<file path="config.mk">
export PLATFORM = asap7
export DESIGN_NAME = write_module
export DESIGN_NICKNAME = d
export VERILOG_FILES = /design/src/rtl/tcp_buf_pkg.sv /design/src/rtl/buf_ptr_cmp.sv /design/src/rtl/write_module.sv
export SDC_FILE = /design/constraint.sdc
export NUM_CORES = 1
export LEC_CHECK = 0
export ABC_AREA = 1
export BUFFER_PORTS_ARGS = -buffer_cell BUFx2_ASAP7_75t_R
export CORE_AREA = 3 3 34.2 34.4
export CORNER = TC
export CTS_CLUSTER_DIAMETER = 30
export CTS_CLUSTER_SIZE = 40
export DETAILED_ROUTE_END_ITERATION = 8
export DIE_AREA = 0 0 37.2 37.4
export PLACE_DENSITY_LB_ADDON = 0.05
export RECOVER_POWER = 50
export SLEW_MARGIN = 20
export SYNTH_ARGS = -nofsm -noshare
export SYNTH_HDL_FRONTEND = slang
export SYNTH_SLANG_ARGS = --single-unit
</file>
<file path="constraint.sdc">
# times in ps, capacitances in fF
create_clock -name clk -period 2320 [get_ports clk]
set_input_delay 232 -clock clk [delete_from_list [all_inputs] [get_ports clk]]
set_output_delay 232 -clock clk [all_outputs]
set_load 5 [all_outputs]
</file>
<file path="src/rtl/tcp_buf_pkg.sv">
// Shared constants and write-FSM state type for the 512-bit packet data buffer.
// Both the write side (write_module) and the read side (read_module) import this.
package tcp_buf_pkg;

    localparam int unsigned DATA_BITS = 512;
    localparam int unsigned ADDR_BITS = 10;
    localparam int unsigned MEM_DEPTH = 1024;

    typedef enum logic [1:0] {
        WR_IDLE  = 2'd0,
        WR_RUN   = 2'd1,
        WR_FLUSH = 2'd2,
        WR_DONE  = 2'd3
    } wr_state_e;

endpackage

</file>
<file path="src/rtl/buf_ptr_cmp.sv">
// Combinational compare of two address_bits+1 wide circular buffer pointers.
// The extra MSB tells a completely full buffer apart from an empty one.
module buf_ptr_cmp
    import tcp_buf_pkg::*;
#(
    parameter int unsigned address_bits = ADDR_BITS,
    parameter int unsigned mem_depth    = MEM_DEPTH
) (
    input  logic [address_bits:0] wr_ptr_i,
    input  logic [address_bits:0] rd_ptr_i,
    output logic [address_bits:0] occupancy_o,
    output logic                  full_o,
    output logic                  empty_o
);

    localparam logic [address_bits:0] DEPTH_W = (address_bits + 1)'(mem_depth);

    // Pointer difference wraps modulo 2*mem_depth by natural overflow
    always_comb begin
        occupancy_o = wr_ptr_i - rd_ptr_i;
        full_o      = (occupancy_o == DEPTH_W);
        empty_o     = (occupancy_o == '0);
    end

endmodule

</file>
<file path="src/rtl/write_module.sv">
// Write side of the shared packet buffer: pops an FWFT RX FIFO and writes
// each word to BRAM port A one cycle later at a circular write pointer.
// The pointer advances at pop time; wr_done marks that the last write landed.
module write_module
    import tcp_buf_pkg::*;
#(
    parameter int unsigned data_bits    = DATA_BITS,
    parameter int unsigned address_bits = ADDR_BITS,
    parameter int unsigned mem_depth    = MEM_DEPTH
) (
    input  logic                    clk,
    input  logic                    reset,
    input  logic                    start_wr_en,
    input  logic [address_bits:0]   wr_len,
    input  logic [data_bits-1:0]    fifo_rx_data,
    input  logic                    fifo_rx_empty,
    output logic                    fifo_rx_rd_en,
    input  logic [address_bits:0]   rd_ptr_in,
    output logic [address_bits-1:0] address_a,
    output logic [data_bits-1:0]    datain_a,
    output logic                    ena,
    output logic                    wea,
    output logic [address_bits:0]   wr_ptr,
    output logic                    busy,
    output logic                    wr_done,
    output logic                    wr_err
);

    localparam logic [address_bits:0] DEPTH_W = (address_bits + 1)'(mem_depth);
    localparam logic [address_bits:0] PTR_ONE = (address_bits + 1)'(1);

    wr_state_e               state_q, state_d;
    logic [address_bits:0]   rem_q, rem_d;
    logic [address_bits:0]   ptr_q, ptr_d;
    logic                    err_q, err_d;
    logic                    ena_q;
    logic [address_bits-1:0] addr_q;
    logic [data_bits-1:0]    data_q;

    logic                    full;
    logic                    pop;
    logic [address_bits:0]   occupancy_unused;
    logic                    empty_unused;

    buf_ptr_cmp #(
        .address_bits (address_bits),
        .mem_depth    (mem_depth)
    ) u_ptr_cmp (
        .wr_ptr_i    (ptr_q),
        .rd_ptr_i    (rd_ptr_in),
        .occupancy_o (occupancy_unused),
        .full_o      (full),
        .empty_o     (empty_unused)
    );

    // Pop qualifier, FSM next state, pointer and remaining-length update
    always_comb begin
        pop     = (state_q == WR_RUN) && !fifo_rx_empty && !full && (rem_q != '0);
        state_d = state_q;
        rem_d   = rem_q;
        ptr_d   = ptr_q;
        err_d   = 1'b0;
        case (state_q)
            WR_IDLE: begin
                if (start_wr_en) begin
                    if (wr_len == '0) begin
                        state_d = WR_DONE;
                    end else if (wr_len > DEPTH_W) begin
                        err_d = 1'b1;
                    end else begin
                        rem_d   = wr_len;
                        state_d = WR_RUN;
                    end
                end
            end
            WR_RUN: begin
                if (pop) begin
                    ptr_d = ptr_q + PTR_ONE;
                    rem_d = rem_q - PTR_ONE;
                    if (rem_q == PTR_ONE) begin
                        state_d = WR_FLUSH;
                    end
                end
            end
            WR_FLUSH: state_d = WR_DONE;
            WR_DONE:  state_d = WR_IDLE;
            default:  state_d = WR_IDLE;
        endcase
    end

    // Control state registers
    always_ff @(posedge clk or posedge reset) begin
        if (reset) begin
            state_q <= WR_IDLE;
            rem_q   <= '0;
            ptr_q   <= '0;
            err_q   <= 1'b0;
        end else begin
            state_q <= state_d;
            rem_q   <= rem_d;
            ptr_q   <= ptr_d;
            err_q   <= err_d;
        end
    end

    // One-cycle write pipeline: the word popped this cycle is written next cycle
    always_ff @(posedge clk or posedge reset) begin
        if (reset) begin
            ena_q  <= 1'b0;
            addr_q <= '0;
            data_q <= '0;
        end else begin
            ena_q <= pop;
            if (pop) begin
                addr_q <= ptr_q[address_bits-1:0];
                data_q <= fifo_rx_data;
            end
        end
    end

    assign fifo_rx_rd_en = pop;
    assign ena           = ena_q;
    assign wea           = ena_q;
    assign address_a     = addr_q;
    assign datain_a      = data_q;
    assign wr_ptr        = ptr_q;
    assign busy          = (state_q == WR_RUN) || (state_q == WR_FLUSH);
    assign wr_done       = (state_q == WR_DONE);
    assign wr_err        = err_q;

endmodule

</file>
==> flow_summary.ini, run 1 <==
[layout]
fin_nets = 4597
seqCellArea_um2 = 208
final_area_um2 = 471
fin_cells = 4347
multiInputGateArea_um2 = 117
syn2layout_area_growth_pct = 30.1
fillers = 5461
antennaDiodeCount = 0
mostFrequentLayoutCells = BUFx2 (1086), INVx1 (576), NOR2x1 (560), DFFASRHQNx1 (548), TIEHIx1 (548)
drive_gt1_frac = 0.314
final_common_cell = BUFx2
fin_util = 0.487

[synth]
synth_sequential_area_ratio = 0.573
syn-cell-area_um2 = 362
ys_ff_latch = 548
synth_cell_types = 32
avgSynthCellArea_um2 = 0.144
syn_inst = 2518
yosysWarningCount = 1

[grt]
grt_first_pass_wirelength_um = 19200
grt_max_degree = 165
grt_pass1_vias = 23857
grt_usage = 0.119
grt_remaining_overflow = 0

[drt]
drc = 0
via_per_inst = 6.37
first_iter_violations = 729
dr.pass1.iters = 4
wl_per_cell_um = 3.34
wirelength_um = 14500
vias = 27700
ant_nets = 0

[floorplan]
rows = 115
die_y_um = 37.4
fp.coreArea_um2 = 967
io_pins = 1077
start_util = 0.374
die_w_um = 37.2
dieArea_mm2 = 0.00139

[timing]
setup-violations-final = 0
min_period_ps = 1059
slew_headroom = -0.364
tns_ps = 0
finClkSkew_ps = 11.7
rsz0062_at_grt = no
fmax_ghz = 0.944
slew_violations = 129
fin_ws_ps = 1261
worstMarginPinSlew_ps = 436
hold_viol = 0
period_share = 0.457

[cts]
clkTransAtPathRegs_ps = 24
clk_path_buf_depth = 3
hold_buffers = 0
ctsResizeCount = 0
numCtsBuffers = 17
insertion_delay_ps = 96
htree_levels = 1
cts_setup_buffers = 0
cts.sink_count = 548
cts_root_buf = BUFx8
cts_tree = built

[pwr]
peakVddDrop_uv = 1000
total_leakage_power_nw = 286
power.density_mw_per_mm2 = 3450

[setup_path]
r2r_slack_ps = 1308
critPathMaxFanout = 58
end_kind = flop
crit_type = primary input to flop
arrival_ps = 1146
critPathLaunchType = primary input
crit_required_ps = 2406

[outcome]
failed_checks = max-slew violations
status = complete, but fails checks

[job]
maxCapViolCount = 0

[hold_path]
min_path_type = flop to flop

[place]
hpwl_um = 12200
io_buffers = 1076
place.gp.congestion = 0.593
place_inst = 4318
pre_cts_slack_ps = 1375
postPlaceCellArea_um2 = 463
## flip-flops by register name, indices dropped and copies added, names as in the netlist
register   flops
address_a     10
wr_ptr        11
datain_a     512
rem_q         11
wr_err         1
state_q        2
ena            1
## layout make-up
cell class / count / area share
clock inverters: 2 / 0.00105
inverters: 576 / 0.0535
clock buffers: 17 / 0.0106
flip-flops and latches: 548 / 0.441
tie cells: 548 / 0.0509
multi-input cells: 1265 / 0.249
well taps: 288 / 0.0178
repair buffers: 1103 / 0.176
## critical path, cell delays in order
cell and delay [ps]:
BUFx2 24, NOR2x2 19, OAI21x1 28, NAND2x1 19, INVx1 15, OAI21x1 15
NAND3x1 21, NAND2x1 14, NAND2x1 14, NOR2x1 13, AOI21x1 19, BUFx2 111
BUFx24 71, BUFx3 98, BUFx3 92, BUFx6f 57, BUFx24 40, BUFx24 46
NOR2x1 18, AO21x1 24
## where the power goes
part / leakage, nW / total, W / internal (W) / switching [W]
logic: 183 / 0.000910 / 0.000341 / 0.000569
registers: 94.1 / 0.000579 / 0.000471 / 0.000108
clock network: 8.34 / 0.000136 / 0.0000476 / 0.0000879
## Yosys cell counts (all sizes together)
| cell | instances | area, µm² |
|---|---|---|
| MAJ | 1 | 0.131 |
| NOR2 | 562 | 49.3 |
| OAI21 | 18 | 2.10 |
| AND2 | 15 | 1.31 |
| OAI22 | 1 | 0.146 |
| XOR2 | 17 | 2.73 |
| AND5 | 1 | 0.117 |
| AOI211 | 2 | 0.350 |
| DFFASRHQN | 548 | 208 |
| OA21 | 6 | 0.612 |
| AO21 | 539 | 48.6 |
| OA22 | 1 | 0.146 |
| XNOR2 | 4 | 0.656 |
| AND4 | 1 | 0.102 |
| AND3 | 11 | 0.962 |
| TIEHI | 1 | 0.0437 |
| NAND3 | 4 | 0.642 |
| AOI22 | 1 | 0.146 |
| BUF | 128 | 12.0 |
| INV | 576 | 25.2 |
| NOR3 | 13 | 2.08 |
| NAND2 | 34 | 3.32 |
| OR4 | 4 | 0.408 |
| AOI21 | 27 | 3.15 |
| OR3 | 3 | 0.262 |
## metrics by stage
stage | hold WS (ps) | power [W]
after floorplan | 55.2 | 0.00125
after detailed placement | 63.3 | 0.00150
final | 62.4 | 0.00162
after global routing | 64.9 | 0.00168
after CTS | 63.8 | 0.00163
after global placement | 65.4 | 0.00150
## per-layer routing
layer | wire, µm | part of all wire | track usage
M2 | 4310 | 0.30 | 0.212
M3 | 5490 | 0.38 | 0.192
M4 | 3030 | 0.21 | 0.120
M5 | 1710 | 0.12 | 0.0774
M6 | 0 | 0 | 0
M7 | 0 | 0 | 0
## logic make-up after synthesis
group,Yosys count,share of synthesized area
compound gates,595,0.153
fa+ha+maj,1,0.000362
buf+inv,704,0.103
simple gates,648,0.161
flops,548,0.573
xor+xnor,21,0.00934
other cells,1,0.000121
## worst paths after layout
kind	start	depth (start not counted)	to
setup / recovery	rd_ptr_in[3]	20	datain_a[199]
hold / removal	address_a[0]	1	address_a[0]
setup reg to reg	wr_ptr[1]	16	datain_a[199]
hold reg to reg	address_a[0]	1	address_a[0]
max in group asynchronous	reset	6	datain_a[246]
min in group asynchronous	reset	2	datain_a[499]
Note: power is estimated with default switching activity, not from simulation.
==> run 2, diff against run 1 <==
--- a/config.mk
+++ b/config.mk
@@ -5,7 +5,7 @@
 export SDC_FILE = /design/constraint.sdc
 export NUM_CORES = 1
 export LEC_CHECK = 0
-export ABC_AREA = 1
+export ABC_AREA = 0
 export BUFFER_PORTS_ARGS = -buffer_cell BUFx2_ASAP7_75t_R
 export CORE_AREA = 3 3 34.2 34.4
 export CORNER = TC
==> constraint.sdc (replaced) <==
# times in ps, capacitances in fF
create_clock -name clk -period 1015 [get_ports clk]
set_input_delay 101.5 -clock clk [delete_from_list [all_inputs] [get_ports clk]]
set_output_delay 101.5 -clock clk [all_outputs]
set_load 5 [all_outputs]
==> run 2 against run 1 <==
Effect of this change: the flow finishes with violations (max-capacitance violations, max-slew violations); wire length up 0.96%; global-route usage up 0.14 points; largest power group unchanged; via count up 1.2%; design area down 0.21%; core utilization down 0.10 points; synthesized cell count down 2.2%; combinational power up 140%; critical path type is now flop to flop; total power up 130%; worst hold slack worse by 47 ps.
==> flow_summary.ini, run 2 <==
[outcome]
status = complete, but fails checks
failed_checks = max-capacitance violations, max-slew violations

[timing]
setup-violations-final = 0
slew_violations = 569
hold_slack_ps = 15.2
tns_ps = 0
worstMarginPinSlew_ps = 786
min_period_ps = 797
rsz0062_at_grt = no
slew_headroom = -1.46
fin_ws_ps = 218
hold_viol = 0
fmax_ghz = 1.26
period_share = 0.785
finClkSkew_ps = 12.3

[setup_path]
rr_endpoint = datain_a[216]
reg2reg_depth = 10
crit_required_ps = 1099
r2r_slack_ps = 218
crit_chain = XOR2x1 > OA211x2 > AO21x1 > AND5x2 > NAND2x1 > AND5x1 > AO21x2 > INVx8 > BUFx10 > OA21x2
critPathLaunchType = flop
critPathMaxFanout = 161
slowest_delay_ps = 116
r2r_start = wr_ptr[4]
arrival_ps = 880
slowest_stage = OA21x2
crit_type = flop to flop
end_kind = flop

[place]
postPlaceCellArea_um2 = 464
pre_cts_slack_ps = 367
hpwl_um = 11900
place.gp.congestion = 0.592
io_buffers = 1076

[cts]
cts.sink_count = 548
ctsResizeCount = 0
hold_buffers = 0
cts_setup_buffers = 0
htree_levels = 1
cts_root_buf = BUFx8
insertion_delay_ps = 96
numCtsBuffers = 17
cts_tree = built
clkTransAtPathRegs_ps = 39
clk_path_buf_depth = 3

[pwr]
total_leakage_power_nw = 333
peakVddDrop_uv = 2200
power.density_mw_per_mm2 = 7970
power_w = 0.00375

[layout]
drive_gt1_frac = 0.555
final_common_cell = BUFx2
final_area_um2 = 470
antennaDiodeCount = 0
fin_nets = 4530
mostFrequentLayoutCells = BUFx2 (1084), INVx1 (559), DFFASRHQNx1 (548), TIEHIx1 (548), OA21x2 (531)
largest_reg_flops = 512
syn2layout_area_growth_pct = 29.4

[synth]
ys_ff_latch = 548
ys_top_cells_by_count = INVx1 (559), DFFASRHQNx1 (548), OA21x2 (531)
ys.flop_type = DFFASRHQNx1
avgSynthCellArea_um2 = 0.148
syn-cell-area_um2 = 363
yosysMostFrequentCell = INVx1
synth_top_cell_area_share = 0.572
yosysTopAreaCell = DFFASRHQNx1
synthArstFlopShare = 1.00
synth_sequential_area_ratio = 0.572
synthTopCellsByArea = DFFASRHQNx1 (57%), OA21x2 (15%), OR2x2 (12%)
syn_inst = 2463
synth_cell_types = 35
yosysWarningCount = 1

[floorplan]
rows = 115
io_pins = 1077
die_w_um = 37.2
dieArea_mm2 = 0.00139
start_util = 0.376
fp.coreArea_um2 = 967
die_y_um = 37.4

[drt]
ant_nets = 0
wirelength_um = 14700
vias = 28031
dr.pass1.iters = 4
first_iter_violations = 509
wl_per_cell_um = 3.43
drc = 0
via_per_inst = 6.55

[hold_path]
holdCritStartpoint = fifo_rx_data[452]
min_path_type = primary input to flop
hold_depth = 2
min_to = datain_a[452]

[grt]
grt_first_pass_wirelength_um = 19400
grt_pass1_vias = 24136
grt_max_degree = 184
grt_remaining_overflow = 0
grt_usage = 0.120

[job]
maxCapViolCount = 3
run 2: metal layers:
| metal | routed length, µm | part of all wire | track usage |
|---|---|---|---|
| M2 | 4600 | 0.31 | 0.224 |
| M3 | 5420 | 0.37 | 0.191 |
| M4 | 2710 | 0.18 | 0.107 |
| M5 | 1910 | 0.13 | 0.0877 |
| M6 | 16 | 0.0011 | 0.000867 |
| M7 | 10 | 0.00068 | 0.000757 |
run 2: worst max path at each step:
stage                         end  slack [ps]  cells after the start         start
finish              datain_a[216]         218                     10     wr_ptr[4]
global route        datain_a[306]         338                     12     wr_ptr[4]
CTS                 fifo_rx_rd_en         372                      9     wr_ptr[4]
detailed placement   datain_a[25]         367                     12  rd_ptr_in[3]
global placement    datain_a[480]         366                     12  rd_ptr_in[4]
floorplan            address_a[0]         155                      1         reset
run 2: power breakdown:
part / switching (W) / leakage, nW / total, W / internal (W)
combinational: 0.00132 / 221 / 0.00220 / 0.000879
sequential: 0.000114 / 103 / 0.00125 / 0.00113
clock: 0.000200 / 8.14 / 0.000308 / 0.000108
run 2: logic make-up after synthesis:
kind of cell	share of synthesized area
xor+xnor	0.0111
other cells	0.000120
simple gates	0.148
flops	0.572
buf+inv	0.100
fa+ha+maj	0.00325
compound gates	0.165
run 2: metrics by stage:
| stage | cells | util |
|---|---|---|
| after detailed placement | 4256 | 0.480 |
| final | 4279 | 0.486 |
| after global routing | 4279 | 0.486 |
| after CTS | 4274 | 0.485 |
| after global placement | 4256 | 0.480 |
| after floorplan | 3010 | - |
run 2: worst max-delay path: cells and delay by family, from the launching register on:
kind,cells,cell delay (ps)
flops,1,93
simple gates,3,79
buf+inv,2,78
xor+xnor,1,43
compound gates,4,228
run 2: cell type report:
type | instances | area [µm²]
Tap cell | 288 | 8.40
Tie cell | 548 | 24.0
Sequential cell | 548 | 208
Inverter | 560 | 24.6
Clock inverter | 1 | 0.350
Multi-Input combinational cell | 1223 | 119
Clock buffer | 17 | 5.02
Timing Repair Buffer | 1094 | 81.1
Fill cell | 5424 | 497
